## config.mk

```make
export PLATFORM = asap7
export DESIGN_NAME = sipo_y_ctrl_flat
export DESIGN_NICKNAME = d
export VERILOG_FILES = /design/src/rtl/sipo_y_ctrl_if.sv /design/src/rtl/sipo_y_ctrl.sv /design/src/flat_wrapper.sv
export SDC_FILE = /design/constraint.sdc
export NUM_CORES = 1
export LEC_CHECK = 0
export BUFFER_PORTS_ARGS = -buffer_cell BUFx4_ASAP7_75t_R
export CAP_MARGIN = 20
export CORE_UTILIZATION = 57
export CORNER = BC
export DETAILED_ROUTE_END_ITERATION = 6
export PLACE_DENSITY = 0.82
export SLEW_MARGIN = 5
export SYNTH_ARGS = -nofsm -noshare
export SYNTH_HDL_FRONTEND = slang
export SYNTH_SLANG_ARGS = --single-unit
```

## constraint.sdc

```tcl
# times in ps, capacitances in fF
create_clock -name clk -period 230 [get_ports clk]
set_input_delay 11.5 -clock clk [delete_from_list [all_inputs] [get_ports clk]]
set_output_delay 11.5 -clock clk [all_outputs]
set_load 0.5 [all_outputs]
```

## src/rtl/sipo_y_ctrl_if.sv

```systemverilog
// Control/stream bundle between the Y-operand chain sequencer and its environment.
// The slave side is the sequencer; the master side drives start/abort and the input stream.
interface sipo_y_ctrl_if #(
   parameter int PE_NUM  = 8,
   parameter int REG_NUM = 32,
   parameter int PASS_W  = 8
);
   localparam int REG_W = $clog2(REG_NUM);
   localparam int PE_W  = $clog2(PE_NUM);

   logic              start;
   logic [PASS_W-1:0] num_pass;
   logic              abort;
   logic              s_in_v;
   logic              s_in_rdy;
   logic              srl_ce;
   logic              srl_sel;
   logic [REG_W-1:0]  reg_idx;
   logic [PE_W-1:0]   pe_idx;
   logic [PASS_W-1:0] pass_idx;
   logic              p_out_v;
   logic              busy;
   logic              done;

   modport master (
      output start, num_pass, abort, s_in_v,
      input  s_in_rdy, srl_ce, srl_sel, reg_idx, pe_idx, pass_idx, p_out_v, busy, done
   );

   modport slave (
      input  start, num_pass, abort, s_in_v,
      output s_in_rdy, srl_ce, srl_sel, reg_idx, pe_idx, pass_idx, p_out_v, busy, done
   );
endinterface

```

## src/rtl/sipo_y_ctrl.sv

```systemverilog
// Sequencer for the Y-operand SRL chain: loads PE_NUM*REG_NUM words, then
// recirculates the chain for num_pass full passes, then pulses done.
module sipo_y_ctrl #(
   parameter int PE_NUM  = 8,
   parameter int REG_NUM = 32,
   parameter int PASS_W  = 8
) (
   input  logic          clk,
   input  logic          rst_n,
   sipo_y_ctrl_if.slave  ctrl
);
   localparam int REG_W = $clog2(REG_NUM);
   localparam int PE_W  = $clog2(PE_NUM);
   localparam logic [REG_W-1:0] REG_LAST = REG_W'(REG_NUM - 1);
   localparam logic [PE_W-1:0]  PE_LAST  = PE_W'(PE_NUM - 1);

   typedef enum logic [1:0] {
      ST_IDLE   = 2'd0,
      ST_LOAD   = 2'd1,
      ST_ROTATE = 2'd2,
      ST_DONE   = 2'd3
   } state_t;

   state_t            r_state;
   logic [REG_W-1:0]  r_reg_idx;
   logic [PE_W-1:0]   r_pe_idx;
   logic [PASS_W-1:0] r_pass_idx;
   logic [PASS_W-1:0] r_num_pass;

   logic w_accept;
   logic w_advance;
   logic w_reg_last;
   logic w_sweep_end;
   logic w_pass_last;

   assign w_accept    = (r_state == ST_LOAD) & ctrl.s_in_v;
   assign w_advance   = w_accept | (r_state == ST_ROTATE);
   assign w_reg_last  = (r_reg_idx == REG_LAST);
   assign w_sweep_end = w_reg_last & (r_pe_idx == PE_LAST);
   assign w_pass_last = (r_pass_idx == (r_num_pass - PASS_W'(1)));

   // Power-of-two depths let the slot/stage counters wrap to 0 on their own
   // at the end of a sweep, so no explicit clear is needed there.
   always_ff @(posedge clk or negedge rst_n) begin
      if (!rst_n) begin
         r_state    <= ST_IDLE;
         r_reg_idx  <= '0;
         r_pe_idx   <= '0;
         r_pass_idx <= '0;
         r_num_pass <= '0;
      end else if (ctrl.abort) begin
         r_state    <= ST_IDLE;
         r_reg_idx  <= '0;
         r_pe_idx   <= '0;
         r_pass_idx <= '0;
      end else begin
         if (w_advance) begin
            r_reg_idx <= r_reg_idx + REG_W'(1);
            if (w_reg_last) begin
               r_pe_idx <= r_pe_idx + PE_W'(1);
            end
         end
         unique case (r_state)
            ST_IDLE: begin
               if (ctrl.start) begin
                  r_num_pass <= ctrl.num_pass;
                  r_reg_idx  <= '0;
                  r_pe_idx   <= '0;
                  r_pass_idx <= '0;
                  r_state    <= ST_LOAD;
               end
            end
            ST_LOAD: begin
               if (w_accept && w_sweep_end) begin
                  r_state <= (r_num_pass == '0) ? ST_DONE : ST_ROTATE;
               end
            end
            ST_ROTATE: begin
               if (w_sweep_end) begin
                  if (w_pass_last) begin
                     r_pass_idx <= '0;
                     r_state    <= ST_DONE;
                  end else begin
                     r_pass_idx <= r_pass_idx + PASS_W'(1);
                  end
               end
            end
            ST_DONE: begin
               r_state <= ST_IDLE;
            end
            default: begin
               r_state <= ST_IDLE;
            end
         endcase
      end
   end

   // srl_ce follows s_in_v directly so a stalled LOAD never shifts the chain.
   assign ctrl.s_in_rdy = (r_state == ST_LOAD);
   assign ctrl.srl_sel  = (r_state == ST_ROTATE);
   assign ctrl.srl_ce   = w_advance;
   assign ctrl.p_out_v  = (r_state == ST_ROTATE);
   assign ctrl.busy     = (r_state != ST_IDLE);
   assign ctrl.done     = (r_state == ST_DONE);
   assign ctrl.reg_idx  = r_reg_idx;
   assign ctrl.pe_idx   = r_pe_idx;
   assign ctrl.pass_idx = r_pass_idx;
endmodule

```

## src/flat_wrapper.sv

```systemverilog
// flat-port wrapper written by rule: the top's interface ports become plain ports
module sipo_y_ctrl_flat 
#(
   parameter int PE_NUM  = 8,
   parameter int REG_NUM = 32,
   parameter int PASS_W  = 8
)
  (clk, rst_n, ctrl_start, ctrl_num_pass, ctrl_abort, ctrl_s_in_v, ctrl_s_in_rdy, ctrl_srl_ce, ctrl_srl_sel, ctrl_reg_idx, ctrl_pe_idx, ctrl_pass_idx, ctrl_p_out_v, ctrl_busy, ctrl_done);
  sipo_y_ctrl_if #(.PE_NUM(PE_NUM), .REG_NUM(REG_NUM), .PASS_W(PASS_W)) ctrl_i ();
  input  logic clk;
  input  logic rst_n;
  input wire logic [$bits(ctrl_i.start)-1:0] ctrl_start;
  input wire logic [$bits(ctrl_i.num_pass)-1:0] ctrl_num_pass;
  input wire logic [$bits(ctrl_i.abort)-1:0] ctrl_abort;
  input wire logic [$bits(ctrl_i.s_in_v)-1:0] ctrl_s_in_v;
  output wire logic [$bits(ctrl_i.s_in_rdy)-1:0] ctrl_s_in_rdy;
  output wire logic [$bits(ctrl_i.srl_ce)-1:0] ctrl_srl_ce;
  output wire logic [$bits(ctrl_i.srl_sel)-1:0] ctrl_srl_sel;
  output wire logic [$bits(ctrl_i.reg_idx)-1:0] ctrl_reg_idx;
  output wire logic [$bits(ctrl_i.pe_idx)-1:0] ctrl_pe_idx;
  output wire logic [$bits(ctrl_i.pass_idx)-1:0] ctrl_pass_idx;
  output wire logic [$bits(ctrl_i.p_out_v)-1:0] ctrl_p_out_v;
  output wire logic [$bits(ctrl_i.busy)-1:0] ctrl_busy;
  output wire logic [$bits(ctrl_i.done)-1:0] ctrl_done;
  assign ctrl_i.start = ctrl_start;
  assign ctrl_i.num_pass = ctrl_num_pass;
  assign ctrl_i.abort = ctrl_abort;
  assign ctrl_i.s_in_v = ctrl_s_in_v;
  assign ctrl_s_in_rdy = ctrl_i.s_in_rdy;
  assign ctrl_srl_ce = ctrl_i.srl_ce;
  assign ctrl_srl_sel = ctrl_i.srl_sel;
  assign ctrl_reg_idx = ctrl_i.reg_idx;
  assign ctrl_pe_idx = ctrl_i.pe_idx;
  assign ctrl_pass_idx = ctrl_i.pass_idx;
  assign ctrl_p_out_v = ctrl_i.p_out_v;
  assign ctrl_busy = ctrl_i.busy;
  assign ctrl_done = ctrl_i.done;
  sipo_y_ctrl #(.PE_NUM(PE_NUM), .REG_NUM(REG_NUM), .PASS_W(PASS_W)) u_core (.clk(clk), .rst_n(rst_n), .ctrl(ctrl_i));
endmodule
```

---- Yosys cells after proc, flatten, opt, wreduce, memory -nomap -nowiden ----
Index checks and enable logic that the tools add are counted.
storage, ports and cells
  flip-flop bits (word level) ............. 26
  input bits .............................. 13
  output and inout bits ................... 22
  logic and storage cells ................. 52
operators by class
  add/subtract/negate cells ............... 4
  eq/ne operators ......................... 10
  multiplexer cells ....................... 21
  bitwise operators ....................... 4
  reductions and logical operators ........ 8
operators with widths
  cell                                                                     number
  8-bit two-way mux                                                        4
  5-bit two-way mux                                                        4
  8-bit one-hot mux with 2 select lines                                    1
  3-bit two-way mux                                                        5
  2-bit two-way mux                                                        5
  3-bit by 2-bit inequality test with 1-bit output, second input constant  3
  8-bit by 1-bit adder with 8-bit output, second input constant            1
  8-bit == test                                                            1
  8-bit zero test                                                          1
  2-bit one-hot mux with 4 select lines                                    1
  8-bit by 1-bit subtractor with 8-bit output, second input constant       1
  3-bit AND reduction                                                      2
  5-bit by 1-bit adder with 5-bit output, second input constant            1
  5-bit == test, second input constant                                     1
  2-bit == test, second input constant                                     2
  4-bit AND reduction                                                      1
  3-bit by 1-bit adder with 3-bit output, second input constant            1
  3-bit == test, second input constant                                     1
  3-bit inequality test, second input constant                             1
  3-bit nonzero test                                                       1
  1-bit bitwise AND                                                        2
  2-bit by 1-bit == test with 1-bit output, second input constant          1
  2-bit zero test                                                          1
  2-bit nonzero test                                                       1
  4 further kinds                                                          4

---- Logic depth before layout (Yosys ltp) ----
Gate-level depths: netlist of the first run.
  depth in word-level cells ............... 7
  gate-level depth with buffers ........... 7
  depth with buffers taken out ............ 5

---- Least setup slack after synthesis of the first run ----
OpenSTA, ideal clock, no wires.
  kind .................................... register to register
  start ................................... register u_core.r_reg_idx[4], in the netlist u_core.ctrl.reg_idx[4]
  end ..................................... register u_core.r_pass_idx[3], in the netlist u_core.ctrl.pass_idx[3]
  library setup time ...................... 14.8 ps
  arrival ................................. 183.3 ps
  data required time ...................... 215.2 ps
  setup slack ............................. 31.9 ps
  stages on the path, launching flop included .. 7
  path buffers ............................ 1
  period minus slack after synthesis ...... 198.1 ps
  path through ............................ DFFASRHQNx1 > OR5x1 > NOR2x2 > OA211x2 > BUFx6f > XNOR2x2 > AND3x2
on the way
  word-level cells in the longest chain between the ends .. 4
ends and longest elaborated chain
  what                                                               RTL line           text
  start: declaration                                                 sipo_y_ctrl.sv:25  logic [REG_W-1:0] r_reg_idx;
  start signal: assignment                                           sipo_y_ctrl.sv:58  r_reg_idx <= r_reg_idx + REG_W'(1);
  5-bit == test                                                      sipo_y_ctrl.sv:38  assign w_reg_last = (r_reg_idx == REG_LAST);
  1-bit bitwise AND                                                  sipo_y_ctrl.sv:39  assign w_sweep_end = w_reg_last & (r_pe_idx == PE_LAST);
  3-bit by 2-bit inequality test with 1-bit output (no source line)  --
  3-bit AND reduction (no source line)                               --
  end signal: assignment                                             sipo_y_ctrl.sv:84  r_pass_idx <= r_pass_idx + PASS_W'(1);
  end: declaration                                                   sipo_y_ctrl.sv:27  logic [PASS_W-1:0] r_pass_idx;
Every way passes these cells.
A chain may end at the register's enable or synchronous reset.

---- Worst setup path in the final report of the first run ----
  start ................................... register u_core.r_state[1]
  end ..................................... output port ctrl_srl_ce
on the way
  word-level cells in the longest chain between the ends .. 3
  elaborated cells between the ends (all ways) .. 4
  those cells by class .................... 2 x eq/ne; 2 x bitwise
ends and longest elaborated chain
  what                                      RTL line            text
  start: declaration                        sipo_y_ctrl.sv:24   state_t r_state;
  start signal: assignment                  sipo_y_ctrl.sv:75   r_state <= (r_num_pass == '0) ? ST_DONE : ST_ROTATE;
  2-bit by 1-bit == test with 1-bit output  sipo_y_ctrl.sv:36   assign w_accept = (r_state == ST_LOAD) & ctrl.s_in_v;
  1-bit bitwise AND                         sipo_y_ctrl.sv:36
  1-bit bitwise OR (*)                      sipo_y_ctrl.sv:37   assign w_advance = w_accept | (r_state == ST_ROTATE);
  end: declaration                          flat_wrapper.sv:17  output wire logic [$bits(ctrl_i.srl_ce)-1:0] ctrl_srl_ce;
Mark *: on every way between the ends. The rest lies on a longest branch, timed or not.

==> results of run 1 <==
## sequential cells by signal (all words and copies together), names as in the netlist
signal                cells
u_core.ctrl.pass_idx      8
u_core.ctrl.pe_idx        3
u_core.ctrl.reg_idx       5
u_core.r_num_pass         8
u_core.r_state            2
## metrics by stage
step	std cells	utilization, %
global placement	290	73.0
global route	310	76.3
CTS	304	75.3
floorplan	213	-
finish	310	76.3
detailed placement	290	73.0
## power groups by stage
stage | Sequential (W) | Combinational (W) | Clock [W]
5_1_grt | 0.000250 | 0.000449 | 0.0000720
3_3_place_gp | 0.000249 | 0.000420 | 0
2_1_floorplan | 0.000215 | 0.000403 | 0
3_5_place_dp | 0.000250 | 0.000423 | 0
6_report | 0.000245 | 0.000428 | 0.0000674
4_1_cts | 0.000245 | 0.000428 | 0.0000680
## cells by family (layout without fill, tap and decap cells)
logic type / Yosys count / in the layout / synth area share [%]
xor+xnor: 18 / 18 / 10.9
buf+inv: 35 / 84 / 8.02
simple gates: 72 / 72 / 27.4
compound gates: 36 / 36 / 16.4
flops: 26 / 26 / 37.1
other cells: 1 / 26 / 0.165
## critical path: stages (launching register included)
cell and delay, ps:
DFFASRHQNx1 68, INVx1 22, OR3x1 34, AND2x2 23, INVx1 7, BUFx4 17
## per-layer routing
layer | wire (um) | GRT usage [%]
M6 | 0 | 0
M5 | 19 | 3.17
M2 | 186 | 19.0
M3 | 226 | 14.6
M4 | 38 | 1.97
M7 | 0 | 0
## worst max-delay path by stage
stage,to,slack [ps],cells after the start
global placement,u_core.ctrl.pass_idx[7]$_DFFE_PN0P_,23,5
floorplan,u_core.ctrl.pass_idx[3]$_DFFE_PN0P_,32,6
detailed placement,u_core.ctrl.pass_idx[7]$_DFFE_PN0P_,22,5
global route,ctrl_srl_ce,2,5
finish,ctrl_srl_ce,11,5
CTS,ctrl_srl_ce,11,5
## layout make-up
class                           instances  area (um2)  share of cell area [%]
Clock buffer                            3       0.219                   0.655
Tap cell                               48        1.40                    4.19
Multi-Input combinational cell        126        14.5                    43.5
Tie cell                               26        1.14                    3.41
Sequential cell                        26        9.86                    29.5
Timing Repair Buffer                   56        5.15                    15.4
Inverter                               25        1.11                    3.32
## cell usage in the layout, fill, tap and decap left out, types with 3 or more instances in the layout
| cell type | instances |
|---|---|
| AND4x2 | 6 |
| BUFx3 | 5 |
| XNOR2x2 | 11 |
| INVx1 | 24 |
| TIEHIx1 | 26 |
| DFFASRHQNx1 | 26 |
| NAND3x1 | 3 |
| OR2x2 | 3 |
| OA21x2 | 3 |
| AND3x1 | 11 |
| OR3x1 | 5 |
| AND2x2 | 5 |
| BUFx2 | 20 |
| NAND2x1 | 13 |
| BUFx4 | 34 |
| NOR2x1 | 12 |
| XOR2x2 | 6 |
| AO21x1 | 17 |
| AO31x2 | 3 |
| OAI21x1 | 3 |
## repair_timing
action,in CTS,in global routing
setup buffers,0,0
hold buffers,11,6
endpoints found under the hold margin,35,6
==> impl_metrics.py, run 1 <==
metrics = {
    "status": {
        "status": "completed",
    },
    "pwr": {
        "clkPwrFrac_pct": 9.1,
        "power_density_mw_per_mm2": 22200,
        "ir_worst_vdd_v": 0.00478,
        "pwr-share-seq_pct": 33.1,
        "power_w": 0.000741,
        "internal_power_w": 0.000442,
        "switchingPower_w": 0.000299,
        "comb_power_share_pct": 57.8,
        "power_leakage_nw": 18.2,
        "switching_share_pct": 40.3,
    },
    "place": {
        "hpwl_um": 356,
        "pre_cts_slack_ps": 21.7,
        "gp_congestion": 0.502,
        "placed_cell_area_um2": 31.9,
        "io_buffers": 34,
    },
    "yosys": {
        "synthTopCellsByArea": "DFFASRHQNx1 (37%), XNOR2x2 (6.6%), AO21x1 (5.6%)",
        "synth_seq_cells": 26,
        "synth.avg_cell_area_um2": 0.141,
        "synth_cell_types": 43,
        "ys_top_cells_by_count": "DFFASRHQNx1 (26), INVx1 (24), AO21x1 (17)",
        "synth_area_um2": 26.6,
        "ys.flop_type": "DFFASRHQNx1",
        "netlist_instances": 188,
        "synth_most_common_cell": "DFFASRHQNx1",
        "yosysSeqAreaShare_pct": 37.1,
        "yosysTopAreaCell": "DFFASRHQNx1",
        "ys_warn_count": 1,
        "async_flop_share_pct": 100,
        "synth.top_cell.area_share_pct": 37.1,
    },
    "timing": {
        "fin_skew_ps": 3.94,
        "setup_slack_ps": 11.1,
        "rsz0062_at_grt": "no",
        "min_period_ps": 219,
        "relSlewSlack_pct": 67.2,
        "setup-tns-final_ps": 0,
        "setup_viol": 0,
        "fin_crit_sh_pct": 95.2,
        "final_max_slew_viol_count": 0,
        "tightest_slew_ps": 105,
        "hold_violations": 0,
        "hold_ws_ps": 2.18,
        "clock.fmax_mhz": 4570,
    },
    "global_route": {
        "gr-total-overflow": 0,
        "grt_pass1_wl_um": 788,
        "grt_max_degree": 27,
        "grt_usage_pct": 7.91,
        "grt_pass1_vias": 1739,
    },
    "route": {
        "finalWirelength_um": 470,
        "vias": 1955,
        "drtPass1Iterations": 3,
        "drc_errors": 0,
        "wl_per_cell_um": 1.52,
        "first_iter_violations": 18,
        "detail-route-antenna-nets": 0,
        "post_drt_via_cell_ratio": 6.31,
    },
    "hold_path": {
        "min_to": "u_core.r_num_pass[1]$_DFFE_PN0P_",
        "min-delay-start": "ctrl_num_pass[1]",
        "hp-class": "in2reg",
        "min_delay_path_depth": 3,
    },
    "final_layout": {
        "area_delta_synth_final_pct": 25.8,
        "finalNetCount": 277,
        "drive_above_1_share_pct": 41.6,
        "stdcell_area_um2": 33.4,
        "fillers": 227,
        "antenna_cells": 0,
    },
    "floorplan": {
        "rows": 24,
        "start_util_pct": 60.7,
        "ios": 35,
        "fp.dieH_um": 8.82,
        "dieArea_um2": 77.9,
        "fp.coreArea_um2": 43.7,
        "die_w_um": 8.82,
    },
    "setup_path": {
        "critical_path_required_ps": 219,
        "start_kind": "flip-flop",
        "worstSetupPathType": "reg2out",
        "rr_startpoint": "u_core.r_state[1]$_DFFE_PN0P_",
        "worstRegToRegCells": 4,
        "crit_start": "u_core.r_state[1]$_DFFE_PN0P_",
        "ff2ff_setup_slack_ps": 17,
        "worstPathArrival_ps": 207,
        "setup.worst_path.end_class": "output pin",
        "reg2reg_to": "u_core.ctrl.pass_idx[3]$_DFFE_PN0P_",
        "worstPathMaxFanout": 8,
    },
    "cts": {
        "clkTransAtPathRegs_ps": 31,
        "h-tree-depth": 1,
        "ctsLongestPathBuffers": 2,
        "cts.sinks": 26,
        "cts_tree": "done",
        "clkLatencyLatePin_ps": 37,
        "root_buffer": "BUFx2",
        "cts_buffers": 3,
        "cts_resized": 0,
    },
    "job": {
        "drv_cap": 0,
    },
}
(Power assumes the default switching activity.)
==> run 2, diff against run 1 <==
--- a/config.mk
+++ b/config.mk
@@ -5,7 +5,7 @@
 export SDC_FILE = /design/constraint.sdc
 export NUM_CORES = 1
 export LEC_CHECK = 0
-export BUFFER_PORTS_ARGS = -buffer_cell BUFx4_ASAP7_75t_R
+export BUFFER_PORTS_ARGS = -buffer_cell BUFx2_ASAP7_75t_R
 export CAP_MARGIN = 20
 export CORE_UTILIZATION = 57
 export CORNER = BC
==> run 2 against run 1 <==
Maximum frequency hardly changed. Worst setup slack barely moved. Sequential power about the same. Hold slack improved by 1.3 ps. Combinational power fell by 3%. Largest power group unchanged. Critical path type unchanged. Sequential share of layout area grew 0.61 points. Clock skew fell by 0.40 ps. Die area unchanged.
==> impl_metrics.py, run 2 (synthesized netlist as in run 1, its figures left out) <==
metrics = {
    "final_layout": {
        "multi_input_area_um2": 14.5,
        "regArea_um2": 9.86,
        "finalNetCount": 279,
        "fillers": 249,
        "stdcell_area_um2": 32.7,
        "final_common_cell": "BUFx2",
        "area_delta_synth_final_pct": 23.2,
        "mostFrequentLayoutCells": "BUFx2 (56), DFFASRHQNx1 (26), TIEHIx1 (26)",
        "final_core_util_pct": 74.8,
        "fin_cells": 313,
        "drive_above_1_share_pct": 42.3,
        "antenna_cells": 0,
    },
    "setup_path": {
        "reg2reg_to": "u_core.ctrl.pass_idx[7]$_DFFE_PN0P_",
        "ff2ff_setup_slack_ps": 16,
        "worstPathMaxFanout": 8,
        "critical_path.slowest_cell": "DFFASRHQNx1",
        "start_kind": "flip-flop",
        "worstPathCellList": "INVx1 > OR3x1 > AND2x2 > INVx1 > BUFx2",
        "cpMostUsedCell": "INVx1",
        "crit_cells": 5,
        "critPathMaxStageDelay_ps": 69,
        "worstPathArrival_ps": 207,
        "rr_startpoint": "u_core.r_num_pass[1]$_DFFE_PN0P_",
        "crit_family": "flip-flops",
        "worstSetupPathType": "reg2out",
        "critical_path_required_ps": 219,
        "worstRegToRegCells": 5,
        "cp_num_buf_inv": 3,
        "setup.worst_path.end_class": "output pin",
    },
    "hold_path": {
        "min_delay_path_depth": 5,
        "min-delay-start": "ctrl_num_pass[0]",
        "min_to": "u_core.r_num_pass[0]$_DFFE_PN0P_",
        "hp-class": "in2reg",
    },
    "timing": {
        "relSlewSlack_pct": 65.9,
        "hold_violations": 0,
        "setup-tns-final_ps": 0,
        "fin_skew_ps": 3.54,
        "fin_crit_sh_pct": 95.2,
        "final_max_slew_viol_count": 0,
        "tightest_slew_ps": 109,
        "min_period_ps": 219,
        "setup_viol": 0,
        "rsz0062_at_grt": "no",
        "clock.fmax_mhz": 4570,
    },
    "global_route": {
        "grt_usage_pct": 8.06,
        "grt_pass1_vias": 1794,
        "gr-total-overflow": 0,
        "grt_pass1_wl_um": 804,
        "grt_max_degree": 27,
    },
    "pwr": {
        "ir_worst_vdd_v": 0.00460,
        "power_leakage_nw": 17.3,
        "power_w": 0.000748,
        "power_density_mw_per_mm2": 22900,
    },
    "route": {
        "wl_per_cell_um": 1.53,
        "finalWirelength_um": 480,
        "drc_errors": 0,
        "first_iter_violations": 25,
        "vias": 1973,
        "drtPass1Iterations": 2,
        "detail-route-antenna-nets": 0,
        "post_drt_via_cell_ratio": 6.30,
    },
    "cts": {
        "cts_resized": 0,
        "h-tree-depth": 1,
        "cts_buffers": 3,
        "cts_hold_buf": 19,
        "ctsLongestPathBuffers": 2,
        "clkTransAtPathRegs_ps": 32,
        "cts.sinks": 26,
        "root_buffer": "BUFx2",
        "cts_setup_buffers": 0,
        "clkLatencyLatePin_ps": 37,
        "cts_tree": "done",
    },
    "place": {
        "place_inst": 290,
        "io_buffers": 34,
        "gp_congestion": 0.499,
        "placed_cell_area_um2": 30.9,
        "hpwl_um": 362,
    },
    "job": {
        "drv_cap": 0,
    },
    "floorplan": {
        "fp.coreArea_um2": 43.7,
        "rows": 24,
        "ios": 35,
        "dieArea_um2": 77.9,
        "start_util_pct": 60.7,
        "die_w_um": 8.82,
        "fp.dieH_um": 8.82,
    },
    "status": {
        "status": "completed",
    },
}
-- run 2: cell types whose count changed in the layout (fill, tap and decap cells not counted), sizes merged --
cell,change
BUF,+3
-- run 2: per-layer routing --
metal	share of wire (%)	global-route usage (%)	vias up	wire [um]
M1	-	-	761	-
M2	37	18.5	1058	179
M3	49	15.8	132	234
M4	10	2.18	22	48
M5	3.5	2.78	0	17
M6	0	0	0	0
M7	0	0	-	0
-- run 2: where the power goes --
| part | total [W] | switching, W | internal, W |
|---|---|---|---|
| registers | 0.000246 | 0.0000678 | 0.000178 |
| clock network | 0.0000890 | 0.0000514 | 0.0000376 |
| logic | 0.000414 | 0.000185 | 0.000229 |
-- run 2: how the worst max path moves through the flow --
stage / start / end
finish: u_core.r_state[1]$_DFFE_PN0P_ / ctrl_srl_ce
global route: u_core.r_state[1]$_DFFE_PN0P_ / ctrl_srl_ce
CTS: u_core.r_state[1]$_DFFE_PN0P_ / ctrl_srl_ce
floorplan: u_core.ctrl.reg_idx[4]$_DFF_PN0_ / u_core.ctrl.pass_idx[3]$_DFFE_PN0P_
global placement: u_core.r_num_pass[1]$_DFFE_PN0P_ / u_core.ctrl.pass_idx[7]$_DFFE_PN0P_
detailed placement: u_core.r_num_pass[1]$_DFFE_PN0P_ / u_core.ctrl.pass_idx[7]$_DFFE_PN0P_
-- run 2: through the flow --
stage	worst slack (ps)	hold slack, ps
floorplan	31.9	-5.40
finish	11.0	3.49
global route	3.29	3.30
global placement	22.7	26.3
detailed placement	21.8	26.5
CTS	11.7	2.91
-- run 2: cell type report --
| type | count | share of cell area, % |
|---|---|---|
| Multi-Input combinational cell | 126 | 44.4 |
| Sequential cell | 26 | 30.1 |
| Timing Repair Buffer | 58 | 13.1 |
| Tap cell | 48 | 4.28 |
| Tie cell | 26 | 3.48 |
| Inverter | 25 | 3.39 |
| Clock buffer | 4 | 1.20 |
-- run 2: worst reg2reg max path: stages, from the launching register on --
cell and delay [ps]:
DFFASRHQNx1 63, AND4x2 33, XNOR2x2 27, AO221x1 22, OR5x2 47, AND4x2 21
==> run 3, diff against run 2 <==
--- a/config.mk
+++ b/config.mk
@@ -7,10 +7,9 @@
 export LEC_CHECK = 0
 export BUFFER_PORTS_ARGS = -buffer_cell BUFx2_ASAP7_75t_R
 export CAP_MARGIN = 20
-export CORE_UTILIZATION = 57
+export CORE_UTILIZATION = 40
 export CORNER = BC
 export DETAILED_ROUTE_END_ITERATION = 6
-export PLACE_DENSITY = 0.82
 export SLEW_MARGIN = 5
 export SYNTH_ARGS = -nofsm -noshare
 export SYNTH_HDL_FRONTEND = slang
==> run 3 against run 2 <==
Register-to-register slack about the same. Highest routed layer unchanged. First-iteration DRC count down 44%. Worst setup slack worse by 2.0 ps. Hold slack worse by 2.6 ps. Sequential share of layout area down 0.32 points. Clock skew up 0.13 ps.
==> impl_metrics.py, run 3 (synthesized netlist as in run 1, its figures left out) <==
metrics = {
    "pwr": {
        "switchingPower_w": 0.000313,
        "comb_power_share_pct": 56.1,
        "power_density_mw_per_mm2": 22400,
        "pwr-share-seq_pct": 33.3,
        "ir_worst_vdd_v": 0.00411,
        "clkPwrFrac_pct": 10.6,
        "power_leakage_nw": 17.4,
        "switching_share_pct": 42.3,
        "internal_power_w": 0.000428,
    },
    "cts": {
        "ctsLongestPathBuffers": 2,
        "cts.sinks": 26,
        "cts_tree": "done",
        "cts_setup_buffers": 0,
        "cts_buffers": 3,
        "clkLatencyLatePin_ps": 39,
        "cts_resized": 0,
        "h-tree-depth": 1,
        "root_buffer": "BUFx2",
        "clkTransAtPathRegs_ps": 36,
    },
    "global_route": {
        "grt_pass1_vias": 1847,
        "grt_max_degree": 27,
        "gr-total-overflow": 0,
        "grt_usage_pct": 6.48,
        "grt_pass1_wl_um": 835,
    },
    "timing": {
        "rsz0062_at_grt": "no",
        "setup_viol": 0,
        "min_period_ps": 221,
        "tightest_slew_ps": 108,
        "clock.fmax_mhz": 4530,
        "final_max_slew_viol_count": 0,
        "hold_ws_ps": 0.921,
        "fin_crit_sh_pct": 96.0,
        "hold_violations": 0,
        "relSlewSlack_pct": 66.3,
        "setup-tns-final_ps": 0,
        "setup_slack_ps": 9.09,
        "fin_skew_ps": 3.67,
    },
    "place": {
        "io_buffers": 34,
        "hpwl_um": 378,
        "gp_congestion": 0.548,
        "pre_cts_slack_ps": 21.7,
    },
    "final_layout": {
        "mostFrequentLayoutCells": "BUFx2 (57), DFFASRHQNx1 (26), TIEHIx1 (26)",
        "drive_above_1_share_pct": 42.7,
        "area_delta_synth_final_pct": 24.5,
        "antenna_cells": 0,
        "final_common_cell": "BUFx2",
        "finalNetCount": 281,
    },
    "route": {
        "first_iter_violations": 14,
        "wl_per_cell_um": 1.60,
        "post_drt_via_cell_ratio": 6.08,
        "drc_errors": 0,
        "detail-route-antenna-nets": 0,
        "vias": 1975,
        "finalWirelength_um": 521,
        "drtPass1Iterations": 4,
    },
    "setup_path": {
        "worstPathMaxFanout": 8,
        "critical_path_required_ps": 219,
        "reg2reg_to": "u_core.ctrl.pass_idx[3]$_DFFE_PN0P_",
        "crit_start": "u_core.r_state[1]$_DFFE_PN0P_",
        "ff2ff_setup_slack_ps": 16,
        "worstSetupPathType": "reg2out",
        "start_kind": "flip-flop",
        "rr_startpoint": "u_core.r_state[1]$_DFFE_PN0P_",
        "cp-endpoint": "ctrl_srl_ce",
        "setup.worst_path.end_class": "output pin",
        "worstRegToRegCells": 4,
        "worstPathArrival_ps": 209,
    },
    "status": {
        "status": "completed",
    },
    "floorplan": {
        "start_util_pct": 41.9,
        "ios": 35,
        "fp.coreArea_um2": 63.4,
        "rows": 29,
        "dieArea_um2": 103,
        "die_w_um": 10.1,
        "fp.dieH_um": 10.1,
    },
    "hold_path": {
        "hp-class": "in2async",
    },
    "job": {
        "drv_cap": 0,
    },
}
run 3: metrics by stage:
step	instances	utilization [%]	instance area [um2]	total power, W
after CTS	324	52.0	33.0	0.000741
final	325	52.1	33.1	0.000741
after floorplan	213	-	27.6	0.000618
after global routing	325	52.1	33.1	0.000769
after global placement	301	49.4	31.3	0.000657
after detailed placement	301	49.4	31.3	0.000657
run 3: cell type report:
type	count	area, um2
clock buffers	3	0.219
clock inverters	1	0.0729
fillers	368	30.4
inverters	25	1.11
multi-input cells	126	14.5
flip-flops and latches	26	9.86
well taps	58	1.69
tie cells	26	1.14
repair buffers	60	4.46
run 3: worst max-delay path: stages (launching register included):
cell         delay, ps
DFFASRHQNx1         70
INVx1               22
OR3x1               35
AND2x2              23
INVx1                7
BUFx2               12
run 3: layer usage:
metal / GRT usage, % / up-vias / routed length [um] / share of wire, %
M1: - / 765 / - / -
M4: 1.62 / 25 / 37 / 7.1
M3: 12.1 / 88 / 242 / 46
M2: 15.2 / 1097 / 217 / 42
M7: 0 / - / 0 / 0
M6: 0 / 0 / 0 / 0
M5: 2.87 / 0 / 24 / 4.6
run 3: worst min-delay path by stage:
| stage | startpoint | to | slack [ps] | depth (start not counted) |
|---|---|---|---|---|
| 6_report | rst_n | u_core.r_num_pass[6]$_DFFE_PN0P_ | 0.9 | 3 |
| 3_3_place_gp | ctrl_num_pass[7] | u_core.r_num_pass[7]$_DFFE_PN0P_ | 26 | 2 |
| 2_1_floorplan | rst_n | u_core.ctrl.pass_idx[0]$_DFFE_PN0P_ | -5 | 0 |
| 5_1_grt | ctrl_num_pass[0] | u_core.r_num_pass[0]$_DFFE_PN0P_ | 0.5 | 5 |
| 3_5_place_dp | ctrl_num_pass[3] | u_core.r_num_pass[3]$_DFFE_PN0P_ | 26 | 2 |
| 4_1_cts | ctrl_s_in_v | u_core.r_state[0]$_DFFE_PN0P_ | 0.8 | 4 |
run 3: repair_timing:
action                                  CTS  global route
hold buffers                             19             1
hold endpoints to repair                 36             1
endpoints found under the setup margin    0             0
run 3: power by group through the flow:
stage	clock network (W)	logic (W)	registers, W
2_1_floorplan	0	0.000403	0.000215
3_3_place_gp	0	0.000407	0.000250
3_5_place_dp	0	0.000407	0.000251
4_1_cts	0.0000801	0.000414	0.000247
5_1_grt	0.0000850	0.000434	0.000250
6_report	0.0000785	0.000416	0.000246
